`config.mk`:
```
export PLATFORM = asap7
export DESIGN_NAME = ps2_command_decoder
export DESIGN_NICKNAME = d
export VERILOG_FILES = /design/src/rtl/ps2_command_decoder.sv
export SDC_FILE = /design/constraint.sdc
export NUM_CORES = 1
export LEC_CHECK = 0
export BUFFER_PORTS_ARGS = -buffer_cell BUFx2_ASAP7_75t_R
export CAP_MARGIN = 15
export CORE_MARGIN = 2
export CORE_UTILIZATION = 55
export CORNER = TC
export CTS_CLUSTER_DIAMETER = 15
export CTS_CLUSTER_SIZE = 30
export DETAILED_ROUTE_END_ITERATION = 7
export MAX_ROUTING_LAYER = M5
export PLACE_DENSITY_LB_ADDON = 0.3
export SYNTH_ARGS = -nofsm -noshare
export SYNTH_HDL_FRONTEND = slang
export SYNTH_SLANG_ARGS = --single-unit
```
`constraint.sdc`:
```
# times in ps, capacitances in fF
create_clock -name clk -period 440 [get_ports clk]
set_input_delay 66 -clock clk [delete_from_list [all_inputs] [get_ports clk]]
set_output_delay 66 -clock clk [all_outputs]
set_load 0.5 [all_outputs]
```
`src/rtl/ps2_command_decoder.sv`:
```
// PS/2 keyboard front end.
// It receives PS/2 frames and decodes make, break and extended prefixes.
// It keeps a mask of held command keys and drives a priority one-hot command bus.
//
// Handshake: code_valid is a one-cycle strobe. It qualifies scan_code and has no backpressure.
// frame_err is a one-cycle strobe. The two strobes are never high in the same cycle.
module ps2_command_decoder #(
  parameter int unsigned TIMEOUT_CYCLES = 100000,
  parameter logic [7:0]  KEY_ATTACK     = 8'h1C,
  parameter logic [7:0]  KEY_BLOCK      = 8'h23,
  parameter logic [7:0]  KEY_SPECIAL    = 8'h1B,
  parameter logic [7:0]  KEY_START      = 8'h29
) (
  input  logic       clk,
  input  logic       reset,
  input  logic       ps2_clk,
  input  logic       ps2_data,
  output logic [3:0] keyboard_input,
  output logic [7:0] scan_code,
  output logic       code_valid,
  output logic       frame_err
);

  localparam int unsigned TW = (TIMEOUT_CYCLES > 2) ? $clog2(TIMEOUT_CYCLES) : 1;
  localparam logic [TW-1:0] TMO_LAST = TW'(TIMEOUT_CYCLES - 1);

  typedef enum logic [1:0] {
    S_IDLE   = 2'd0,
    S_DATA   = 2'd1,
    S_PARITY = 2'd2,
    S_STOP   = 2'd3
  } state_t;

  state_t        state_q, state_d;
  logic [2:0]    bit_cnt_q, bit_cnt_d;
  logic [7:0]    shift_q, shift_d;
  logic          parity_q, parity_d;
  logic [TW-1:0] tmo_q, tmo_d;
  logic [7:0]    scan_code_q, scan_code_d;
  logic          code_valid_q, code_valid_d;
  logic          frame_err_q, frame_err_d;
  logic [3:0]    mask_q, mask_d;
  logic          brk_q, brk_d;
  logic          ext_q, ext_d;
  logic [3:0]    kb_q, kb_d;

  // Synchroniser chain. The extra ps2_clk stage gives the previous value used for edge detection.
  logic ps2c_s1_q, ps2c_s2_q, ps2c_prev_q;
  logic ps2d_s1_q, ps2d_s2_q;
  logic fall;

  // Synchronise both PS/2 pins. Reset values match the idle-high bus, so no false edge is seen after reset.
  always_ff @(posedge clk) begin
    if (reset) begin
      ps2c_s1_q   <= 1'b1;
      ps2c_s2_q   <= 1'b1;
      ps2c_prev_q <= 1'b1;
      ps2d_s1_q   <= 1'b1;
      ps2d_s2_q   <= 1'b1;
    end else begin
      ps2c_s1_q   <= ps2_clk;
      ps2c_s2_q   <= ps2c_s1_q;
      ps2c_prev_q <= ps2c_s2_q;
      ps2d_s1_q   <= ps2_data;
      ps2d_s2_q   <= ps2d_s1_q;
    end
  end

  assign fall = ps2c_prev_q & ~ps2c_s2_q;

  // State register for the frame FSM, the key mask and the registered outputs.
  always_ff @(posedge clk) begin
    if (reset) begin
      state_q      <= S_IDLE;
      bit_cnt_q    <= '0;
      shift_q      <= '0;
      parity_q     <= 1'b0;
      tmo_q        <= '0;
      scan_code_q  <= '0;
      code_valid_q <= 1'b0;
      frame_err_q  <= 1'b0;
      mask_q       <= '0;
      brk_q        <= 1'b0;
      ext_q        <= 1'b0;
      kb_q         <= '0;
    end else begin
      state_q      <= state_d;
      bit_cnt_q    <= bit_cnt_d;
      shift_q      <= shift_d;
      parity_q     <= parity_d;
      tmo_q        <= tmo_d;
      scan_code_q  <= scan_code_d;
      code_valid_q <= code_valid_d;
      frame_err_q  <= frame_err_d;
      mask_q       <= mask_d;
      brk_q        <= brk_d;
      ext_q        <= ext_d;
      kb_q         <= kb_d;
    end
  end

  // Next state: frame reception, timeout supervision and make/break decoding.
  always_comb begin
    state_d      = state_q;
    bit_cnt_d    = bit_cnt_q;
    shift_d      = shift_q;
    parity_d     = parity_q;
    tmo_d        = tmo_q;
    scan_code_d  = scan_code_q;
    code_valid_d = 1'b0;
    frame_err_d  = 1'b0;
    mask_d       = mask_q;
    brk_d        = brk_q;
    ext_d        = ext_q;

    // The timeout counter only runs while a frame is in progress.
    // It restarts on every PS/2 edge.
    if (state_q == S_IDLE || fall) begin
      tmo_d = '0;
    end else if (tmo_q == TMO_LAST) begin
      tmo_d       = '0;
      state_d     = S_IDLE;
      frame_err_d = 1'b1;
      brk_d       = 1'b0;
      ext_d       = 1'b0;
    end else begin
      tmo_d = tmo_q + TW'(1);
    end

    if (fall) begin
      unique case (state_q)
        S_IDLE: begin
          if (!ps2d_s2_q) begin
            bit_cnt_d = '0;
            state_d   = S_DATA;
          end
        end
        S_DATA: begin
          shift_d   = {ps2d_s2_q, shift_q[7:1]};
          bit_cnt_d = bit_cnt_q + 3'd1;
          if (bit_cnt_q == 3'd7) state_d = S_PARITY;
        end
        S_PARITY: begin
          parity_d = ps2d_s2_q;
          state_d  = S_STOP;
        end
        S_STOP: begin
          state_d = S_IDLE;
          if (ps2d_s2_q && ((^shift_q) ^ parity_q)) begin
            scan_code_d  = shift_q;
            code_valid_d = 1'b1;
            if (shift_q == 8'hE0) begin
              ext_d = 1'b1;
            end else if (shift_q == 8'hF0) begin
              brk_d = 1'b1;
            end else begin
              // Extended codes are not mapped to any command. They only consume the pending flags.
              if (!ext_q) begin
                if (shift_q == KEY_ATTACK)  mask_d[0] = ~brk_q;
                if (shift_q == KEY_BLOCK)   mask_d[1] = ~brk_q;
                if (shift_q == KEY_SPECIAL) mask_d[2] = ~brk_q;
                if (shift_q == KEY_START)   mask_d[3] = ~brk_q;
              end
              brk_d = 1'b0;
              ext_d = 1'b0;
            end
          end else begin
            frame_err_d = 1'b1;
            brk_d       = 1'b0;
            ext_d       = 1'b0;
          end
        end
        default: state_d = S_IDLE;
      endcase
    end
  end

  // Priority one-hot of the held mask: attack > block > special > start.
  always_comb begin
    kb_d = 4'b0000;
    if (mask_q[0])      kb_d = 4'b0001;
    else if (mask_q[1]) kb_d = 4'b0010;
    else if (mask_q[2]) kb_d = 4'b0100;
    else if (mask_q[3]) kb_d = 4'b1000;
  end

  assign keyboard_input = kb_q;
  assign scan_code      = scan_code_q;
  assign code_valid     = code_valid_q;
  assign frame_err      = frame_err_q;

endmodule

```
After elaboration in Yosys (flattened, before gate mapping)
Cells that the tools add are included.
{ "word_totals": {"word_cells": 96, "rom_bits": 0, "out_inout_bits": 14, "ramBits": 0, "in_bits": 4, "register_bits": 56, "memories": 0, "latchBits": 0} }
{ "classes": {"mul": 0, "div": 0, "bitwise": 9, "n_mux": 32, "add_sub_neg": 2, "reduce_logical": 18, "eq_ne": 12, "shift": 0, "magnitude_cmp": 0} }
{ "op_table": {"columns": ["operator", "n"], "rows": [
  ["$reduce_and A7 Y1", 4],
  ["$mux W1", 21],
  ["$add A17 B1 Y17 const B", 1],
  ["$eq A17 B17 Y1 const B", 1],
  ["$eq A8 B5 Y1 const B", 2],
  ["$eq A8 B6 Y1 const B", 2],
  ["$eq A8 B8 Y1 const B", 2],
  ["$mux W2", 6],
  ["$reduce_or A3 Y1", 3],
  ["$pmux W2 S4", 1],
  ["$reduce_xor A8 Y1", 1],
  ["$not A1 Y1", 7],
  ["$mux W3", 2],
  ["$pmux W3 S2", 1],
  ["$reduce_and A3 Y1", 2],
  ["$eq A2 B2 Y1 const B", 2],
  ["$mux W4", 1],
  ["$reduce_and A2 Y1", 2],
  ["$reduce_or A4 Y1", 1],
  ["$add A3 B1 Y3 const B", 1],
  ["$eq A3 B3 Y1 const B", 1],
  ["$eq A2 B1 Y1 const B", 1],
  ["$logic_not A2 Y1", 1],
  ["$ne A2 B2 Y1 const B", 1],
  ["other kinds (6)", 6]
]} }

Logic depth before layout (Yosys ltp)
{ "logic_depth": {"word_depth": 9, "mapped_depth": 7, "depth_no_buf": 6} }

Worst setup path before layout
No wires, ideal clock.
{ "synth_path": {"kind": "register to register", "start": "reg tmo_q[0]", "end": "reg tmo_q[16]", "setup_ps": 20.2, "n_path_buf": 0, "stages_incl_launch_ff": 7, "setup_slack_ps": 109.1, "required_time_ps": 419.8, "period_less_slack_ps": 330.9, "t_arrival_ps": 310.7, "cell_sequence": "DFFHQNx1 > OR5x1 > OR5x1 > OR4x1 > OR2x2 > OAI21x1 > AND3x2"} }
{ "synth_between": {"elab_chain_len": 2, "word_cells_on_any_way": 3, "cone_classes": "add/sub: 1; eq/ne: 1; reduce/logical: 1"} }
{ "synth_rtl": {"columns": ["element", "line", "text"], "rows": [
  ["start: declaration", "38", "logic [TW-1:0] tmo_q, tmo_d;"],
  ["start signal: assignment", "91", "tmo_q <= tmo_d;"],
  ["branches (longest 2 deep; another with $add A17 B1 Y17)", null, null]
]} }
Parallel ways; which one is timed is not known.
A chain may end at the register's enable or synchronous reset.

Worst setup path in the final report
Same ends and word-level chain as after synthesis.

==> reports/metrics.csv <==
stage;metric;value;unit
clock_tree;Clock Latency Late Sink;61;ps
timing;relative slew slack;0.526;
pwr;Power Dens Cells;5920;nW/µm²
setup_path;CP Cell Sequence;OR5x1, OR5x1, OR4x1, OR2x2, OAI21x1, AND3x2;
final_layout;Design Area, Final;39.9;µm²
drt;1st-pass router iterations;4;
timing;hold_ws;19.3;ps
clock_tree;CTS Hold Buffers Added;0;
yosys;syn avg cell area;0.134;µm²
drt;wirelength, routed;536;µm
timing;Final setup viols;0;
placed_design;RD Place Congestion;0.564;
setup_path;Crit-path slowest cell;DFFHQNx1;
placed_design;Port Buffer Count;17;
floorplanning;Starting Density;0.580;
min_path;Cells on Worst Hold Path;2;
yosys;top-area cell type share of the netlist area;0.444;
timing;endpoints failing hold;0;
yosys;top cell type by total area after synthesis;DFFHQNx1;
grt;largest net degree at the start of global routing;22;
timing;Layout Skew;7.47;ps
yosys;Yosys warnings;1;
setup_path;Reg2Reg Capture Point;tmo_q[16];
clock_tree;Reg clk slew, reported paths;49;ps
clock_tree;clk sinks;56;
setup_path;CP Launch Point;tmo_q[0];
drt;DR vias/cell;6.47;
drt;DRC violations left;0;
setup_path;FF-to-FF Start;tmo_q[0];
setup_path;CP Class;flip-flop to flip-flop;
clock_tree;Num CTS Buffers;5;
timing;f_max;2.85;GHz
timing;RSZ-0062 raised after global routing;no;
timing;final worst path period need;350;ps
pwr;Tot Pwr;236;µW
clock_tree;Root Buffer;BUFx2;
final_layout;Seq. cell area;16.3;µm²
pwr;Psw;52.3;µW
drt;WL/cell;1.54;µm
timing;Slew @ Worst Pin;152;ps
clock_tree;Post-CTS Setup Repair Bufs;0;
yosys;Seq/Total Area, Yosys;0.444;
grt;all-layer global routing usage;0.0599;
clock_tree;CTS max path bufs;2;
final_layout;ratio of cells with drive above 1 in the final layout;0.279;
setup_path;CP Capture Type;flip-flop;
setup_path;WP data required;488;ps
timing;Max Transition Viols Final;0;
pwr;Max VDD drop;0.00159;V
yosys;Post-Synthesis Cells;275;
floorplanning;Die Area;148;µm²
pwr;Comb pwr share;0.024;
setup_path;register-to-register setup slack;90;ps
floorplanning;# rows;29;
floorplanning;die width;12.2;µm
yosys;Synth cell types;26;
placed_design;dpl hpwl;392;µm
pwr;sequential power share;0.637;
setup_path;Worst Setup EP;tmo_q[16];
floorplanning;number of I/O pins;18;
final_layout;fillers;351;
drt;Vias;2251;
floorplanning;Core Area;63.4;µm²
grt;vias in the first global route;2077;
clock_tree;post-CTS sizing;0;
final_layout;utilization after layout;0.629;
final_layout;nets@finish;293;
min_path;Hold Path Class;input pin to flip-flop;
yosys;Seq cells post-synth;56;
yosys;Synthesized Nets;279;
drt;number of DRC markers in iteration 0;103;
drt;post-route ant nets;0;
final_layout;area of the multi-input gates;17.9;µm²
grt;grt ovf;0;
clock_tree;CTS H-Tree Depth;2;
final_layout;Area Growth Syn to Fin;8.41;%
pwr;LEAKAGE;36.3;nW
timing;TNS Setup;0;ps
setup_path;Max stage delay on crit path;77;ps
clock_tree;CTS tree;built;
pwr;Sw Ratio;0.221;
run;MaxCap Viol Count;0;
setup_path;worst path arrival time;399;ps
timing;final worst-path cycle share;0.796;
floorplanning;Die Height;12.2;µm
setup_path;Startpoint Class;flip-flop;
setup_path;R2R cell count;6;
grt;first-pass GRT wire length;930;µm
setup_path;worst-path maximum fanout;6;
pwr;Int Power;184;µW
final_layout;Antenna Cells;0;
yosys;synthesized area;36.8;µm²
outcome;status;finished clean;
pwr;clock power share;0.339;
yosys;Synth area leaders;DFFHQNx1 44%, NAND2x1 6.2%, INVx1 4.6%;
placed_design;Area after DPL;39.0;µm²
setup_path;CP most frequent cell;OR5x1;
[metal layers]
layer / share of wire / up-vias / global-route usage / routed length [µm]
M1: - / 958 / - / -
M6: 0 / 0 / - / 0
M3: 0.47 / 77 / 0.0884 / 252
M5: 0.024 / 0 / 0.0131 / 13
M7: 0 / - / - / 0
M4: 0.073 / 18 / 0.0149 / 39
M2: 0.43 / 1198 / 0.107 / 231
[how the worst min path moves through the flow]
stage	from	end	slack, ps
after floorplan	ps2c_s1_q	ps2c_s2_q	46
after global placement	ps2c_s1_q	ps2c_s2_q	46
after detailed placement	ps2c_s1_q	ps2c_s2_q	46
after CTS	ps2_clk	ps2c_s1_q	18
after global routing	ps2_clk	ps2c_s1_q	14
final	ps2_clk	ps2c_s1_q	19
[final cells by class]
type	count	area share
clock inverters	1	0.00256
flip-flops and latches	56	0.410
clock buffers	7	0.0194
multi-input cells	169	0.450
repair buffers	18	0.0333
inverters	39	0.0428
well taps	58	0.0424
[sequential cells by signal, summed over array words and instances (netlist names), 2 cells and up]
signal          cells
state_q             2
keyboard_input      4
mask_q              4
scan_code           8
shift_q             8
tmo_q              17
bit_cnt_q           3
[cell usage in the layout (no fill, tap or decap), types with 11 or more instances in the layout]
cell type  count
NAND2x1       26
AND4x1        11
OR3x1         18
DFFHQNx1      56
OA211x2       11
BUFx2         22
AND2x2        17
AND3x1        19
INVx1         39
[cells by family after synthesis]
| kind of cell | share of synthesized area |
|---|---|
| and+or+nand+nor | 0.293 |
| DFF | 0.444 |
| buffers and inverters | 0.0682 |
| AOI/OAI and AO/OA | 0.147 |
| xor gates and xnor gates | 0.0484 |
[Yosys cell counts]
cell type	count
DFFHQNx1	56
INVx1	39
NAND2x1	26
AND3x1	19
OR3x1	18
AND2x2	17
AND4x1	11
BUFx2	11
OA211x2	11
AOI221x1	8
OA21x2	8
OR2x2	8
XNOR2x2	8
OR4x1	6
NOR2x1	5
AO21x1	4
OAI21x1	4
AOI21x1	3
OR5x1	3
AOI211x1	2
NOR3x1	2
XOR2x2	2
AND3x2	1
AND5x1	1
AO221x1	1
XNOR2x1	1
[worst max-delay path, delay by kind of cell (launching register included)]
| family | cells | cell delay, ps |
|---|---|---|
| AO/OA/AOI/OAI | 1 | 15 |
| flip-flops | 1 | 77 |
| AND/OR/NAND/NOR | 5 | 247 |
[power groups by stage]
| stage | clock network, mW | logic (mW) | registers, mW |
|---|---|---|---|
| after detailed placement | 0 | 0.00573 | 0.157 |
| after floorplan | 0 | 0.00535 | 0.157 |
| after global routing | 0.0859 | 0.00603 | 0.151 |
| after CTS | 0.0810 | 0.00574 | 0.150 |
| final | 0.0801 | 0.00566 | 0.150 |
| after global placement | 0 | 0.00567 | 0.157 |
[per-stage QoR]
step	setup WS (ps)	cells
2_1_floorplan	109	275
3_3_place_gp	101	340
3_5_place_dp	95.5	340
4_1_cts	90.8	348
5_1_grt	80.2	348
6_report	89.6	348
Note: power is estimated with default switching activity, not from simulation.
